`config.mk`:
```
export PLATFORM = asap7
export DESIGN_NAME = muldiv_unit
export DESIGN_NICKNAME = d
export VERILOG_FILES = /design/src/rtl/muldiv_unit.sv
export SDC_FILE = /design/constraint.sdc
export NUM_CORES = 1
export LEC_CHECK = 0
export BUFFER_PORTS_ARGS = -buffer_cell BUFx2_ASAP7_75t_R
export CAP_MARGIN = 20
export CELL_PAD_IN_SITES_DETAIL_PLACEMENT = 2
export CELL_PAD_IN_SITES_GLOBAL_PLACEMENT = 2
export CORE_MARGIN = 0.75
export CORE_UTILIZATION = 42
export CORNER = BC
export DETAILED_ROUTE_END_ITERATION = 16
export GPL_ROUTABILITY_DRIVEN = 1
export PLACE_DENSITY = 0.88
export SETUP_SLACK_MARGIN = 15.0
export SYNTH_ARGS = -nofsm -noshare
export SYNTH_HDL_FRONTEND = slang
export SYNTH_SLANG_ARGS = --single-unit
```
`constraint.sdc`:
```
# times in ps, capacitances in fF
create_clock -name clock -period 660 [get_ports clock]
set_clock_uncertainty 15 [all_clocks]
set_input_delay 99 -clock clock [delete_from_list [all_inputs] [get_ports clock]]
set_output_delay 99 -clock clock [all_outputs]
set_load 3 [all_outputs]
```
`src/rtl/muldiv_unit.sv`:
```
// muldiv_unit: iterative RV32M multiply/divide unit.
// Accepts one operation per Start in IDLE, runs 32 shift-add (multiply) or
// restoring shift-subtract (divide) iterations, then pulses Done/RegWrite for
// one cycle with the sign-corrected Result and the captured WriteReg tag.
// Ports:
//   clock, reset_n        : clock, asynchronous active-low reset
//   Start, Funct3         : request (sampled in IDLE only), RV32M funct3
//   Data1, Data2, RdIn    : rs1/rs2 operands and destination tag
//   Busy, Done, RegWrite  : state != IDLE, one-cycle completion strobe (x2)
//   Result, WriteReg      : registered result and tag, held until next op
// Optional build macro MULDIV_EARLY_OUT_EN: divide-by-zero, signed overflow
// and multiply-by-zero skip CALC and complete one cycle after Start.
module muldiv_unit #(
    parameter int unsigned XLEN       = 32,
    parameter int unsigned REG_ADDR_W = 6
) (
    input  logic                  clock,
    input  logic                  reset_n,
    input  logic                  Start,
    input  logic [2:0]            Funct3,
    input  logic [XLEN-1:0]       Data1,
    input  logic [XLEN-1:0]       Data2,
    input  logic [REG_ADDR_W-1:0] RdIn,
    output logic                  Busy,
    output logic                  Done,
    output logic [XLEN-1:0]       Result,
    output logic [REG_ADDR_W-1:0] WriteReg,
    output logic                  RegWrite
);

    localparam int unsigned CNT_W = $clog2(XLEN);
    localparam int unsigned ACC_W = 2 * XLEN;

    typedef enum logic [1:0] {IDLE, CALC, DONE} state_t;

    state_t             state_q, state_d;
    logic [2:0]         op_q;
    logic [XLEN-1:0]    opb_q;   // multiplicand or divisor magnitude
    logic [ACC_W-1:0]   acc_q;   // mul: {partial hi, multiplier}; div: {rem, quo}
    logic               neg_q;
    logic [CNT_W-1:0]   cnt_q;
    logic               done_q;

    logic               a_signed_c, b_signed_c, a_neg_c, b_neg_c, neg_c;
    logic [XLEN-1:0]    a_mag_c, b_mag_c;
    logic               early_c;
    logic [XLEN-1:0]    early_res_c;
    logic [XLEN:0]      mul_sum_c;
    logic [XLEN:0]      div_trial_c;
    logic               div_ge_c;
    logic [XLEN-1:0]    div_rem_c;
    logic [ACC_W-1:0]   acc_nxt_c;
    logic [ACC_W-1:0]   prod_c;
    logic [XLEN-1:0]    res_c;
    logic               last_iter_c;

    // Operand magnitudes and result sign captured at Start
    always_comb begin
        a_signed_c = 1'b0;
        b_signed_c = 1'b0;
        case (Funct3)
            3'b000, 3'b001, 3'b100, 3'b110: begin
                a_signed_c = 1'b1;
                b_signed_c = 1'b1;
            end
            3'b010:  a_signed_c = 1'b1;
            default: ;
        endcase
        a_neg_c = a_signed_c & Data1[XLEN-1];
        b_neg_c = b_signed_c & Data2[XLEN-1];
        a_mag_c = a_neg_c ? -Data1 : Data1;
        b_mag_c = b_neg_c ? -Data2 : Data2;
        // Quotient sign ignores a zero divisor; remainder follows the dividend
        if (Funct3 == 3'b100)
            neg_c = (a_neg_c ^ b_neg_c) & (|Data2);
        else if (Funct3[2] & Funct3[1])
            neg_c = a_neg_c;
        else
            neg_c = a_neg_c ^ b_neg_c;
    end

`ifdef MULDIV_EARLY_OUT_EN
    // Special cases resolvable directly from the operands
    always_comb begin
        early_c     = 1'b0;
        early_res_c = '0;
        if (Funct3[2]) begin
            if (Data2 == '0) begin
                early_c     = 1'b1;
                early_res_c = Funct3[1] ? Data1 : '1;
            end else if (!Funct3[0] && (Data1 == {1'b1, {(XLEN-1){1'b0}}}) && (Data2 == '1)) begin
                early_c     = 1'b1;
                early_res_c = Funct3[1] ? '0 : Data1;
            end
        end else if ((Data1 == '0) || (Data2 == '0)) begin
            early_c = 1'b1;
        end
    end
`else
    assign early_c     = 1'b0;
    assign early_res_c = '0;
`endif

    // One iteration of shift-add multiply or restoring divide
    always_comb begin
        mul_sum_c   = {1'b0, acc_q[ACC_W-1:XLEN]} + (acc_q[0] ? {1'b0, opb_q} : '0);
        div_trial_c = acc_q[ACC_W-1:XLEN-1];
        div_ge_c    = (div_trial_c >= {1'b0, opb_q});
        div_rem_c   = div_ge_c ? XLEN'(div_trial_c - {1'b0, opb_q}) : div_trial_c[XLEN-1:0];
        if (op_q[2])
            acc_nxt_c = {div_rem_c, acc_q[XLEN-2:0], div_ge_c};
        else
            acc_nxt_c = {mul_sum_c, acc_q[XLEN-1:1]};
    end

    // Sign correction and result selection from the final iteration
    always_comb begin
        prod_c = neg_q ? -acc_nxt_c : acc_nxt_c;
        case (op_q)
            3'b000:         res_c = prod_c[XLEN-1:0];
            3'b100, 3'b101: res_c = neg_q ? -acc_nxt_c[XLEN-1:0] : acc_nxt_c[XLEN-1:0];
            3'b110, 3'b111: res_c = neg_q ? -acc_nxt_c[ACC_W-1:XLEN] : acc_nxt_c[ACC_W-1:XLEN];
            default:        res_c = prod_c[ACC_W-1:XLEN];
        endcase
    end

    assign last_iter_c = (cnt_q == CNT_W'(XLEN - 1));

    // Next-state logic
    always_comb begin
        state_d = state_q;
        case (state_q)
            IDLE: if (Start) state_d = early_c ? DONE : CALC;
            CALC: if (last_iter_c) state_d = DONE;
            DONE: state_d = IDLE;
            default: state_d = IDLE;
        endcase
    end

    // State, datapath and registered outputs
    always_ff @(posedge clock or negedge reset_n) begin
        if (!reset_n) begin
            state_q  <= IDLE;
            op_q     <= '0;
            opb_q    <= '0;
            acc_q    <= '0;
            neg_q    <= 1'b0;
            cnt_q    <= '0;
            done_q   <= 1'b0;
            Busy     <= 1'b0;
            Result   <= '0;
            WriteReg <= '0;
        end else begin
            state_q <= state_d;
            Busy    <= (state_d != IDLE);
            done_q  <= (state_d == DONE);
            case (state_q)
                IDLE: if (Start) begin
                    op_q     <= Funct3;
                    opb_q    <= b_mag_c;
                    acc_q    <= {{XLEN{1'b0}}, a_mag_c};
                    neg_q    <= neg_c;
                    cnt_q    <= '0;
                    WriteReg <= RdIn;
                    if (early_c) Result <= early_res_c;
                end
                CALC: begin
                    acc_q <= acc_nxt_c;
                    cnt_q <= cnt_q + CNT_W'(1);
                    if (last_iter_c) Result <= res_c;
                end
                default: ;
            endcase
        end
    end

    assign Done     = done_q;
    assign RegWrite = done_q;

endmodule
```
-- Word level (Yosys, flattened, before mapping)
Cells that the tools add are included.
- reduce and logical (&&, ||, !) cells: 13
- $add $sub $neg: 8
- bitwise logic cells: 5
- equal/unequal tests: 12
- multipliers: 0
- shift operators: 0
- order comparisons: 1
- muxes and demuxes: 20
- div/mod/pow operators: 0
- operator list (cell ; count):
    2-to-1 mux 32 bit ; 6
    2-to-1 mux 64 bit ; 3
    negation 32 bit ; 4
    case mux 64 bit (2 select lines) ; 1
    case mux 32 bit (3 select lines) ; 1
    negation 64 bit ; 1
    adder 32 x 32 -> 33 bit ; 1
    greater-or-equal comparator 33 x 32 -> 1 bit ; 1
    OR reduction 32 bit ; 1
    subtractor 32 bit ; 1
    == test 3 bit, second input constant ; 6
    case mux 5 bit (2 select lines) ; 1
    zero test 3 bit ; 2
    AND reduction 2 bit ; 3
    adder 5 x 1 -> 5 bit, second input constant ; 1
    == test 5 bit, second input constant ; 1
    2-to-1 mux 5 bit ; 1
    OR reduction 5 bit ; 1
    AND 1 bit ; 4
    2-to-1 mux 1 bit ; 4
    2-to-1 mux 2 bit ; 2
    case mux 2 bit (2 select lines) ; 1
    nonzero test 2 bit ; 2
    OR reduction 2 bit ; 2
    8 further kinds ; 8
- logic and storage cells: 69
- bits of input ports: 76
- memory bits (read-only): 0
- bits in latches: 0
- memories kept: 0
- register bits after elaboration: 147
- output and inout bits: 41
- RAM bits: 0

-- Depth between registers and ports, before layout
Gate-level depths: netlist (run 1).
- word-level depth: 7
- mapped depth: 24

-- Worst setup path before layout (run 1)
Ideal clock, no wire load.
- kind: reg2reg
- start: reg acc_q[0]
- end: reg Result[28]
- arrival: 580.1 ps
- path slack: 50.2 ps
- path buffers: 8
- cell stages (with the launch flop): 25
- period minus slack after synthesis: 609.8 ps
- data required time: 630.3 ps
- cells stage by stage: DFFASRHQNx1 BUFx2 BUFx2 BUFx2 BUFx2 BUFx2 BUFx2 OR2x2 FAx1 INVx1 OA21x2 OR3x1 AO33x2 BUFx2 AOI22x1 AO211x2 AO21x1 OA211x2 BUFx2 AND4x1 AND5x1 AO21x1 XNOR2x2 AO221x1 OA21x2
- cells in the longest elaborated chain, start to end: 6
- elaborated cells on any way between the ends: 10
- classes of those cells: add/sub (4); mux (6)
- ends and longest elaborated chain (what ; RTL line ; RTL):
    start: declaration ; 39 ; logic [ACC_W-1:0] acc_q;
    start signal: assignment ; 161 ; acc_q <= {{XLEN{1'b0}}, a_mag_c};
    start signal: assignment ; 168 ; acc_q <= acc_nxt_c;
    2-to-1 mux 32 bit ; 106 ; mul_sum_c = {1'b0, acc_q[ACC_W-1:XLEN]} + (acc_q[0] ? {1'b0, opb_q} : '0);
    adder 32 x 32 -> 33 bit ; 106 ;
    2-to-1 mux 64 bit * ; 110 ; if (op_q[2])
    negation 64 bit or negation 32 bit (tied branches) ; 118, 122 ;
    2-to-1 mux 64 bit or 2-to-1 mux 32 bit (tied branches) ; 118, 122 ;
    case mux 32 bit (3 select lines) * ; 119 ; case (op_q)
    end signal: assignment ; 165 ; if (early_c) Result <= early_res_c;
    end signal: assignment ; 170 ; if (last_iter_c) Result <= res_c;
    end: declaration ; 26 ; output logic [XLEN-1:0] Result,
Mark *: on every way between the ends. The rest lies on a longest branch, timed or not.
A chain may end at the register's enable or synchronous reset.

-- Final worst setup path (run 1)
- start: reg acc_q[36]
- end: reg Result[26]
- cells in the longest elaborated chain, start to end: 6
- elaborated cells on any way between the ends: 12
- classes of those cells: add/sub (5); order compare (1); mux (6)
- ends and longest elaborated chain (what ; RTL line ; RTL):
    subtractor 32 bit or greater-or-equal comparator 33 x 32 -> 1 bit (tied branches) ; 109, 108 ;
    2-to-1 mux 32 bit ; 109 ; div_rem_c = div_ge_c ? XLEN'(div_trial_c - {1'b0, opb_q}) : div_trial_c[XLEN-1:0];
    2-to-1 mux 64 bit * ; 110 ;
    negation 64 bit or negation 32 bit (tied branches) ; 118, 122 ;
    2-to-1 mux 64 bit or 2-to-1 mux 32 bit (tied branches) ; 118, 122 ;
    case mux 32 bit (3 select lines) * ; 119 ;
Marked as above.

==> flow_summary.toml, run 1 <==
[place]
dpl.hpwl_mm = 6.58
numPortBuffers = 116
gp_congestion = 0.617

[timing]
setup_viol = 0
worst_pin_slew_ps = 229
relSlewSlack_pct = 28.5
period_needed_ps = 578
hold_viol_final = 0
holdWs_ps = 21.5
max_clock_freq_ghz = 1.73
min_period_over_period_pct = 87.6
fin_setup_tns_ps = 0
rsz0062_at_grt = "false"
slew_violations = 0

[critical_path]
critPathMaxFanout = 14
crit_arrival_ps = 610
r2r-end = "Result[26]$_DFFE_PN0P_"
critical-path-top-delay-family = "compound AO/OA/AOI/OAI gates"
crit_path_start = "acc_q[36]$_DFFE_PN0P_"
r2r_setup_slack_ps = 82
end_kind = "flop"
worstSetupPathType = "flop to flop"
cp.buffers_inverters = 1
reg2reg_depth = 14
worstPathCellList = "INVx1 -> AO22x1 -> AO32x1 -> AO221x1 -> AOI22x1 -> OA222x2 -> AND3x1 -> AND3x1 -> AND4x1 -> AND4x1 -> AO21x1 -> AND2x2 -> AO221x1 -> AO22x1"
r2r-start = "acc_q[36]$_DFFE_PN0P_"
crit_path_top_delay_cell = "DFFASRHQNx1"
cpPeakStageDelay_ps = 79
worstPathRequired_ps = 692
cp-start-kind = "flop"

[layout]
multi_input_area_sq_um = 201
final_layout_size_suffix_gt1_share_pct = 39.6
num-nets-final = 2445
ff_latch_area_sq_um = 55.3
fillers = 4241
area_growth_pct = 7.12
antenna_cells = 0

[detailed_routing]
drt_iter0_drc = 661
wl_m4_microns = 834
vias_per_cell = 8.99
num_vias = 23500
drc = 0
m3_wirelength_mm = 4.43
drtPass1Iterations = 5
routed_wl_mm = 8.54
m2Wirelength_mm = 3.05
final_antenna_net_count = 0
wire_per_inst_microns = 3.27

[cts]
cts_tree = "done"
clock_path_buffers = 2
clock_latency_ps = 66
cts_buffers = 17
clkTransAtPathRegs_ps = 13
cts_resized = 0
ctsHoldBuffers = 0
cts-root-buf = "BUFx8"
cts_setup_buffers = 0
clkSinkCount = 146
cts-htree-levels = 4

[synthesis]
netlist_area_sq_um = 275
synth_top_cell_by_area = "DFFASRHQNx1"
ys_ff_latch = 146
synth_top_area_share_pct = 20.1
yosysUniqueCellTypes = 48
ys_seq_area_share_pct = 20.1
ys_warn_count = 1
synthFlopType = "DFFASRHQNx1"
synth_most_common_cell = "AO21x1"
synth_common_cells = "AO21x1, XNOR2x2, BUFx2"
async_flop_share_pct = 100
syn_inst = 2238
ys_top_cells_by_area = "DFFASRHQNx1, XNOR2x2, AO21x1, OA21x2, AND2x2"
syn_avg_cell_area_sq_um = 0.123

[grt]
gr-total-overflow = 0
track_usage_pct = 13.8
grt_pass1_vias = 21700
grt_pass1_wl_mm = 12.7
grt_max_degree = 86

[floorplanning]
rows = 94
die_h_microns = 27.1
die_area_sq_um = 735
initial_core_util_pct = 42.4
die_w_microns = 27.1
core_area_sq_um = 650
io_pins = 117

[min_path]
min_path_type = "primary input to asynchronous set/reset pin"

[run_status]
outcome = "finished, final reports clean"

[flow_run]
max_cap_viol_count = 0
[worst max-delay path by stage]
stage,endpoint,slack [ps],depth (start not counted)
detailed placement,acc_q[31]$_DFFE_PN0P_,90,15
finish,Result[26]$_DFFE_PN0P_,82,14
CTS,Result[28]$_DFFE_PN0P_,93,15
global placement,acc_q[31]$_DFFE_PN0P_,97,15
floorplan,Result[28]$_DFFE_PN0P_,50,24
global route,Result[26]$_DFFE_PN0P_,72,14
[routing by layer]
| layer | GRT usage, % | part of all wire, % | vias up |
|---|---|---|---|
| M1 | - | - | 8238 |
| M2 | 31.4 | 36 | 13500 |
| M3 | 29.6 | 52 | 1568 |
| M4 | 2.87 | 9.8 | 199 |
| M5 | 3.11 | 2.6 | 4 |
| M6 | 0 | 0.023 | 0 |
| M7 | 0 | 0 | - |
[per-stage QoR]
| stage | area (sq um) | util [%] | worst slack [ps] | std cells |
|---|---|---|---|---|
| detailed placement | 287 | 44.1 | 90.3 | 2583 |
| global route | 295 | 45.4 | 72.5 | 2616 |
| global placement | 287 | 44.1 | 96.9 | 2583 |
| floorplan | 282 | - | 50.2 | 2383 |
| finish | 295 | 45.4 | 81.8 | 2616 |
| CTS | 295 | 45.4 | 92.8 | 2615 |
[state kept, by name (all words and copies together), names as in the netlist, 3 cells and up]
name	flops
acc_q	64
cnt_q	5
WriteReg	6
Result	32
op_q	3
opb_q	32
[logic make-up (layout without fill, tap and decap cells)]
kind of cell / after synthesis / count (layout) / synth area share [%]
other cells: 1 / 146 / 0.0159
compound gates: 728 / 728 / 31.4
simple gates: 794 / 794 / 27.1
flops: 146 / 146 / 20.1
fa+ha+maj: 29 / 29 / 1.43
xor+xnor: 221 / 221 / 12.9
buf+inv: 319 / 316 / 7.05
[layout by cell type (no fill, tap or decap), types with 47 or more instances in the layout]
cell	synthesis	layout
DFFASRHQNx1	146	146
TIEHIx1	1	146
OR3x1	97	97
AND2x2	164	164
XOR2x2	47	47
OR2x2	83	83
NAND2x1	88	87
NOR2x1	66	66
OAI22x1	47	47
OA21x2	144	144
AO21x1	213	213
BUFx2	171	115
XNOR2x2	174	174
OR4x1	54	54
AND4x1	51	51
INVx1	138	136
AND3x1	107	106
AOI21x1	55	55
[layout make-up]
class                           instances  area share, %
Tie cell                              146           2.16
Multi-Input combinational cell       1772           68.0
Inverter                              140           2.10
Tap cell                              236           2.33
Clock buffer                           20           2.02
Sequential cell                       146           18.8
Timing Repair Buffer                  144           3.88
Clock inverter                         12          0.726
Power of run 1 is not shown: default switching activity piles up to over one toggle a cycle in this logic, so the estimate is an artifact.
==> inputs of run 2 (changes only) <==
--- a/config.mk
+++ b/config.mk
@@ -12,6 +12,7 @@
 export CORE_MARGIN = 0.75
 export CORE_UTILIZATION = 42
 export CORNER = BC
+export CTS_BUF_LIST = BUFx4_ASAP7_75t_R BUFx8_ASAP7_75t_R BUFx16f_ASAP7_75t_R
 export DETAILED_ROUTE_END_ITERATION = 16
 export GPL_ROUTABILITY_DRIVEN = 1
 export PLACE_DENSITY = 0.88
==> run 2 against run 1 <==
Cell count unchanged; design area down 0.12%; utilization down 0.054 points; die area unchanged.
==> flow_summary.toml, run 2 (same netlist as run 1, synthesis figures left out) <==
[cts]
clock_latency_ps = 65
cts-root-buf = "BUFx8"
cts-htree-levels = 4
clock_path_buffers = 2
cts_setup_buffers = 0
clkSinkCount = 146
cts_tree = "done"
cts_resized = 0
cts_buffers = 17
ctsHoldBuffers = 0
clkTransAtPathRegs_ps = 13

[layout]
most-common-layout-cells = "AO21x1, XNOR2x2, AND2x2"
top_register = "acc_q"
largest_reg_flops = 64
num-nets-final = 2445
final_area_sq_um = 295
largestRegisters = "acc_q: 64 flops, Result: 32 flops, opb_q: 32 flops"
antenna_cells = 0
area_growth_pct = 6.99
fillers = 4242
final_common_cell = "AO21x1"
final_layout_size_suffix_gt1_share_pct = 39.6

[critical_path]
critPathMaxFanout = 14
cp-start-kind = "flop"
worstPathCellList = "INVx1 -> AO22x1 -> AO32x1 -> AO221x1 -> AOI22x1 -> OA222x2 -> AND3x1 -> AND3x1 -> AND4x1 -> AND4x1 -> AO21x1 -> NOR2x1 -> OR4x1 -> AOI22x1"
crit_path_top_delay_cell = "DFFASRHQNx1"
worstPathRequired_ps = 692
cp.buffers_inverters = 1
critical-path-top-delay-family = "simple AND/OR/NAND/NOR gates"
worstSetupPathType = "flop to flop"
crit_arrival_ps = 612
end_kind = "flop"
cpPeakStageDelay_ps = 79

[detailed_routing]
drtPass1Iterations = 6
vias_per_cell = 8.95
num_vias = 23400
wire_per_inst_microns = 3.27
drc = 0
final_antenna_net_count = 0
m3_wirelength_mm = 4.42
m2Wirelength_mm = 3.13
routed_wl_mm = 8.55
wl_m4_microns = 786
drt_iter0_drc = 675

[floorplanning]
die_h_microns = 27.1
die_w_microns = 27.1
initial_core_util_pct = 42.4
die_area_sq_um = 735
rows = 94
core_area_sq_um = 650
io_pins = 117

[timing]
holdWs_ps = 20.3
relSlewSlack_pct = 22.7
hold_viol_final = 0
period_needed_ps = 580
max_clock_freq_ghz = 1.73
rsz0062_at_grt = "false"
finalWorstSetupSlack_ps = 80.3
min_period_over_period_pct = 87.8
setup_viol = 0
worst_pin_slew_ps = 247
fin_setup_tns_ps = 0
slew_violations = 0

[grt]
grt_pass1_wl_mm = 12.7
track_usage_pct = 13.8
grt_max_degree = 86
gr-total-overflow = 0
grt_pass1_vias = 21700

[min_path]
min_path_type = "primary input to asynchronous set/reset pin"

[place]
numPortBuffers = 116
pre_cts_ws_ps = 90.3
dpl.hpwl_mm = 6.58
gp_congestion = 0.617
dpl_cell_area_sq_um = 287

[run_status]
outcome = "finished, final reports clean"

[flow_run]
max_cap_viol_count = 0
[run 2: metal layers]
layer	up-vias	part of all wire (%)	track usage, %
M1	8238	-	-
M2	13600	37	31.4
M3	1397	52	29.5
M4	172	9.2	2.83
M5	2	2.5	2.96
M6	2	0	0
M7	-	0.012	0
[run 2: worst reg2reg max path, stage by stage, from the launching register on]
cell         delay, ps
DFFASRHQNx1         79
INVx1               30
AO22x1              27
AO32x1              26
AO221x1             45
AOI22x1             47
OA222x2             39
AND3x1              42
AND3x1              41
AND4x1              50
AND4x1              44
AO21x1              23
NOR2x1              11
OR4x1               32
AOI22x1             12
[run 2: layout make-up]
type | count | area (sq um) | share of cell area, %
multi-input cells | 1772 | 201 | 68.1
flip-flops and latches | 146 | 55.3 | 18.8
repair buffers | 144 | 11.4 | 3.88
well taps | 236 | 6.88 | 2.34
tie cells | 146 | 6.39 | 2.17
inverters | 140 | 6.18 | 2.10
clock buffers | 18 | 5.48 | 1.86
clock inverters | 14 | 2.26 | 0.767
[run 2: per-stage QoR]
stage / util (%) / instances
CTS: 45.3 / 2615
global placement: 44.1 / 2583
global route: 45.4 / 2616
detailed placement: 44.1 / 2583
finish: 45.4 / 2616
floorplan: - / 2383
[run 2: worst paths after layout]
check / cells after the start / slack, ps / startpoint / end
max in group asynchronous: 2 / 494 / reset_n / Result[21]$_DFFE_PN0P_
hold / removal: 1 / 20 / reset_n / acc_q[16]$_DFFE_PN0P_
setup / recovery: 14 / 80 / acc_q[36]$_DFFE_PN0P_ / Result[20]$_DFFE_PN0P_
hold reg to reg: 1 / 25 / Result[22]$_DFFE_PN0P_ / Result[22]$_DFFE_PN0P_
setup reg to reg: 14 / 80 / acc_q[36]$_DFFE_PN0P_ / Result[20]$_DFFE_PN0P_
min in group clock: 1 / 25 / Result[22]$_DFFE_PN0P_ / Result[22]$_DFFE_PN0P_
Power of run 2 is left out for the same reason.
==> inputs of run 3 (changes only) <==
--- a/config.mk
+++ b/config.mk
@@ -10,12 +10,12 @@
 export CELL_PAD_IN_SITES_DETAIL_PLACEMENT = 2
 export CELL_PAD_IN_SITES_GLOBAL_PLACEMENT = 2
 export CORE_MARGIN = 0.75
-export CORE_UTILIZATION = 42
+export CORE_UTILIZATION = 38
 export CORNER = BC
 export CTS_BUF_LIST = BUFx4_ASAP7_75t_R BUFx8_ASAP7_75t_R BUFx16f_ASAP7_75t_R
 export DETAILED_ROUTE_END_ITERATION = 16
 export GPL_ROUTABILITY_DRIVEN = 1
-export PLACE_DENSITY = 0.88
+export PLACE_DENSITY = 0.85
 export SETUP_SLACK_MARGIN = 15.0
 export SYNTH_ARGS = -nofsm -noshare
 export SYNTH_HDL_FRONTEND = slang
==> constraint.sdc (replaced) <==
# times in ps, capacitances in fF
create_clock -name clock -period 510 [get_ports clock]
set_clock_uncertainty 15 [all_clocks]
set_input_delay 76.5 -clock clock [delete_from_list [all_inputs] [get_ports clock]]
set_output_delay 76.5 -clock clock [all_outputs]
set_load 3 [all_outputs]
==> run 3 against run 2 <==
Worst setup slack got worse by 68 ps; non-clock buffer count increased by 145; critical path type unchanged; hold slack got worse by 9.6 ps; largest cell class unchanged.
==> flow_summary.toml, run 3 (same netlist as run 1, synthesis figures left out) <==
[run_status]
outcome = "finished, final reports clean"

[cts]
clkTransAtPathRegs_ps = 11
clock_path_buffers = 2
cts-root-buf = "BUFx8"
clkSinkCount = 146
cts_tree = "done"
clock_latency_ps = 69
cts_buffers = 17
cts-htree-levels = 4

[layout]
most-common-layout-cells = "AO21x1, XNOR2x2, AND2x2, BUFx3"
antenna_cells = 0
fillers = 4507
final_util_pct = 42.9
area_growth_pct = 11.9
final_common_cell = "AO21x1"
largest_reg_flops = 64
num-nets-final = 2590
top_register = "acc_q"
multi_input_area_sq_um = 201
ff_latch_area_sq_um = 55.3
largestRegisters = "acc_q: 64 flops, Result: 32 flops, opb_q: 32 flops"
final_layout_size_suffix_gt1_share_pct = 43.7

[floorplanning]
die_h_microns = 28.4
core_area_sq_um = 719
initial_core_util_pct = 38.3
rows = 99
io_pins = 117
die_w_microns = 28.4
die_area_sq_um = 808

[timing]
setup_viol = 0
min_period_over_period_pct = 97.6
hold_viol_final = 0
period_needed_ps = 498
relSlewSlack_pct = 19.5
worst_pin_slew_ps = 258
slew_violations = 0
max_clock_freq_ghz = 2.01
finalWorstSetupSlack_ps = 12.5
fin_setup_tns_ps = 0
rsz0062_at_grt = "true"

[detailed_routing]
vias_per_cell = 8.74
wire_per_inst_microns = 3.29
drc = 0
num_vias = 24200
routed_wl_mm = 9.13
drtPass1Iterations = 4
final_antenna_net_count = 0
drt_iter0_drc = 635

[critical_path]
r2r-end = "Result[28]$_DFFE_PN0P_"
r2r-start = "acc_q[0]$_DFFE_PN0P_"
worstPathRequired_ps = 547
cp-start-kind = "flop"
r2r_setup_slack_ps = 12
critPathMaxFanout = 38
reg2reg_depth = 15
crit_arrival_ps = 534
end_kind = "flop"
worstSetupPathType = "flop to flop"

[place]
pre_cts_ws_ps = -2.15
dpl.hpwl_mm = 7.11
numPortBuffers = 116
gp_congestion = 0.614

[min_path]
min_path_type = "primary input to asynchronous set/reset pin"

[grt]
grt_pass1_vias = 22500
grt_pass1_wl_mm = 13.3
grt_max_degree = 75
track_usage_pct = 13.3
gr-total-overflow = 0

[flow_run]
max_cap_viol_count = 0
-- run 3: worst max path at each step --
stage                               start                     end  slack (ps)  cells past startpoint
finish               acc_q[0]$_DFFE_PN0P_  Result[28]$_DFFE_PN0P_          12                     15
global route         acc_q[0]$_DFFE_PN0P_  Result[30]$_DFFE_PN0P_          12                     18
CTS                 acc_q[32]$_DFFE_PN0P_  Result[28]$_DFFE_PN0P_          15                     16
detailed placement               Data1[2]   acc_q[31]$_DFFE_PN0P_          -2                     15
global placement                 Data1[2]   acc_q[31]$_DFFE_PN0P_           2                     15
floorplan            acc_q[0]$_DFFE_PN0P_  Result[29]$_DFFE_PN0P_         -12                     24
-- run 3: per-stage QoR --
stage	area [sq um]	std cells	hold WS, ps
after detailed placement	299	2724	24.8
final	308	2772	10.7
after global routing	308	2772	8.91
after global placement	299	2723	24.3
after CTS	306	2759	1.08
after floorplan	283	2383	22.2
-- run 3: per-layer routing --
layer	vias to the layer above	global-route usage, %	routed length [microns]
M5	2	2.09	166
M2	14000	29.8	3220
M1	8527	-	-
M4	147	2.74	890
M6	0	0	0
M3	1545	29.7	4860
M7	-	0	0
-- run 3: worst max-delay path, stage by stage, from the launching register on --
cell and delay [ps]:
DFFASRHQNx1 52, BUFx6f 24, BUFx16f 34, OR5x1 31, AND3x1 21, OR4x1 33
OR4x1 38, AO221x1 30, NAND2x1 10, OA21x2 21, AND4x2 30, AND5x2 32
AO21x1 15, XNOR2x2 21, AO221x1 23, OA21x2 17
-- run 3: cell type report --
cell class	count	area share, %
tie cells	146	2.07
inverters	140	2.01
multi-input cells	1772	65.4
repair buffers	289	8.03
flip-flops and latches	146	18.0
clock buffers	20	1.82
clock inverters	11	0.393
well taps	248	2.35
-- run 3: what timing repair did --
item,CTS,global route
gates resized for setup,1,16
setup buffers,4,11
hold endpoints to repair,0,5
cloned,0,1
pin swaps,7,19
hold buffers,0,1
setup endpoints to repair,13,16
Power of run 3 is left out for the same reason.
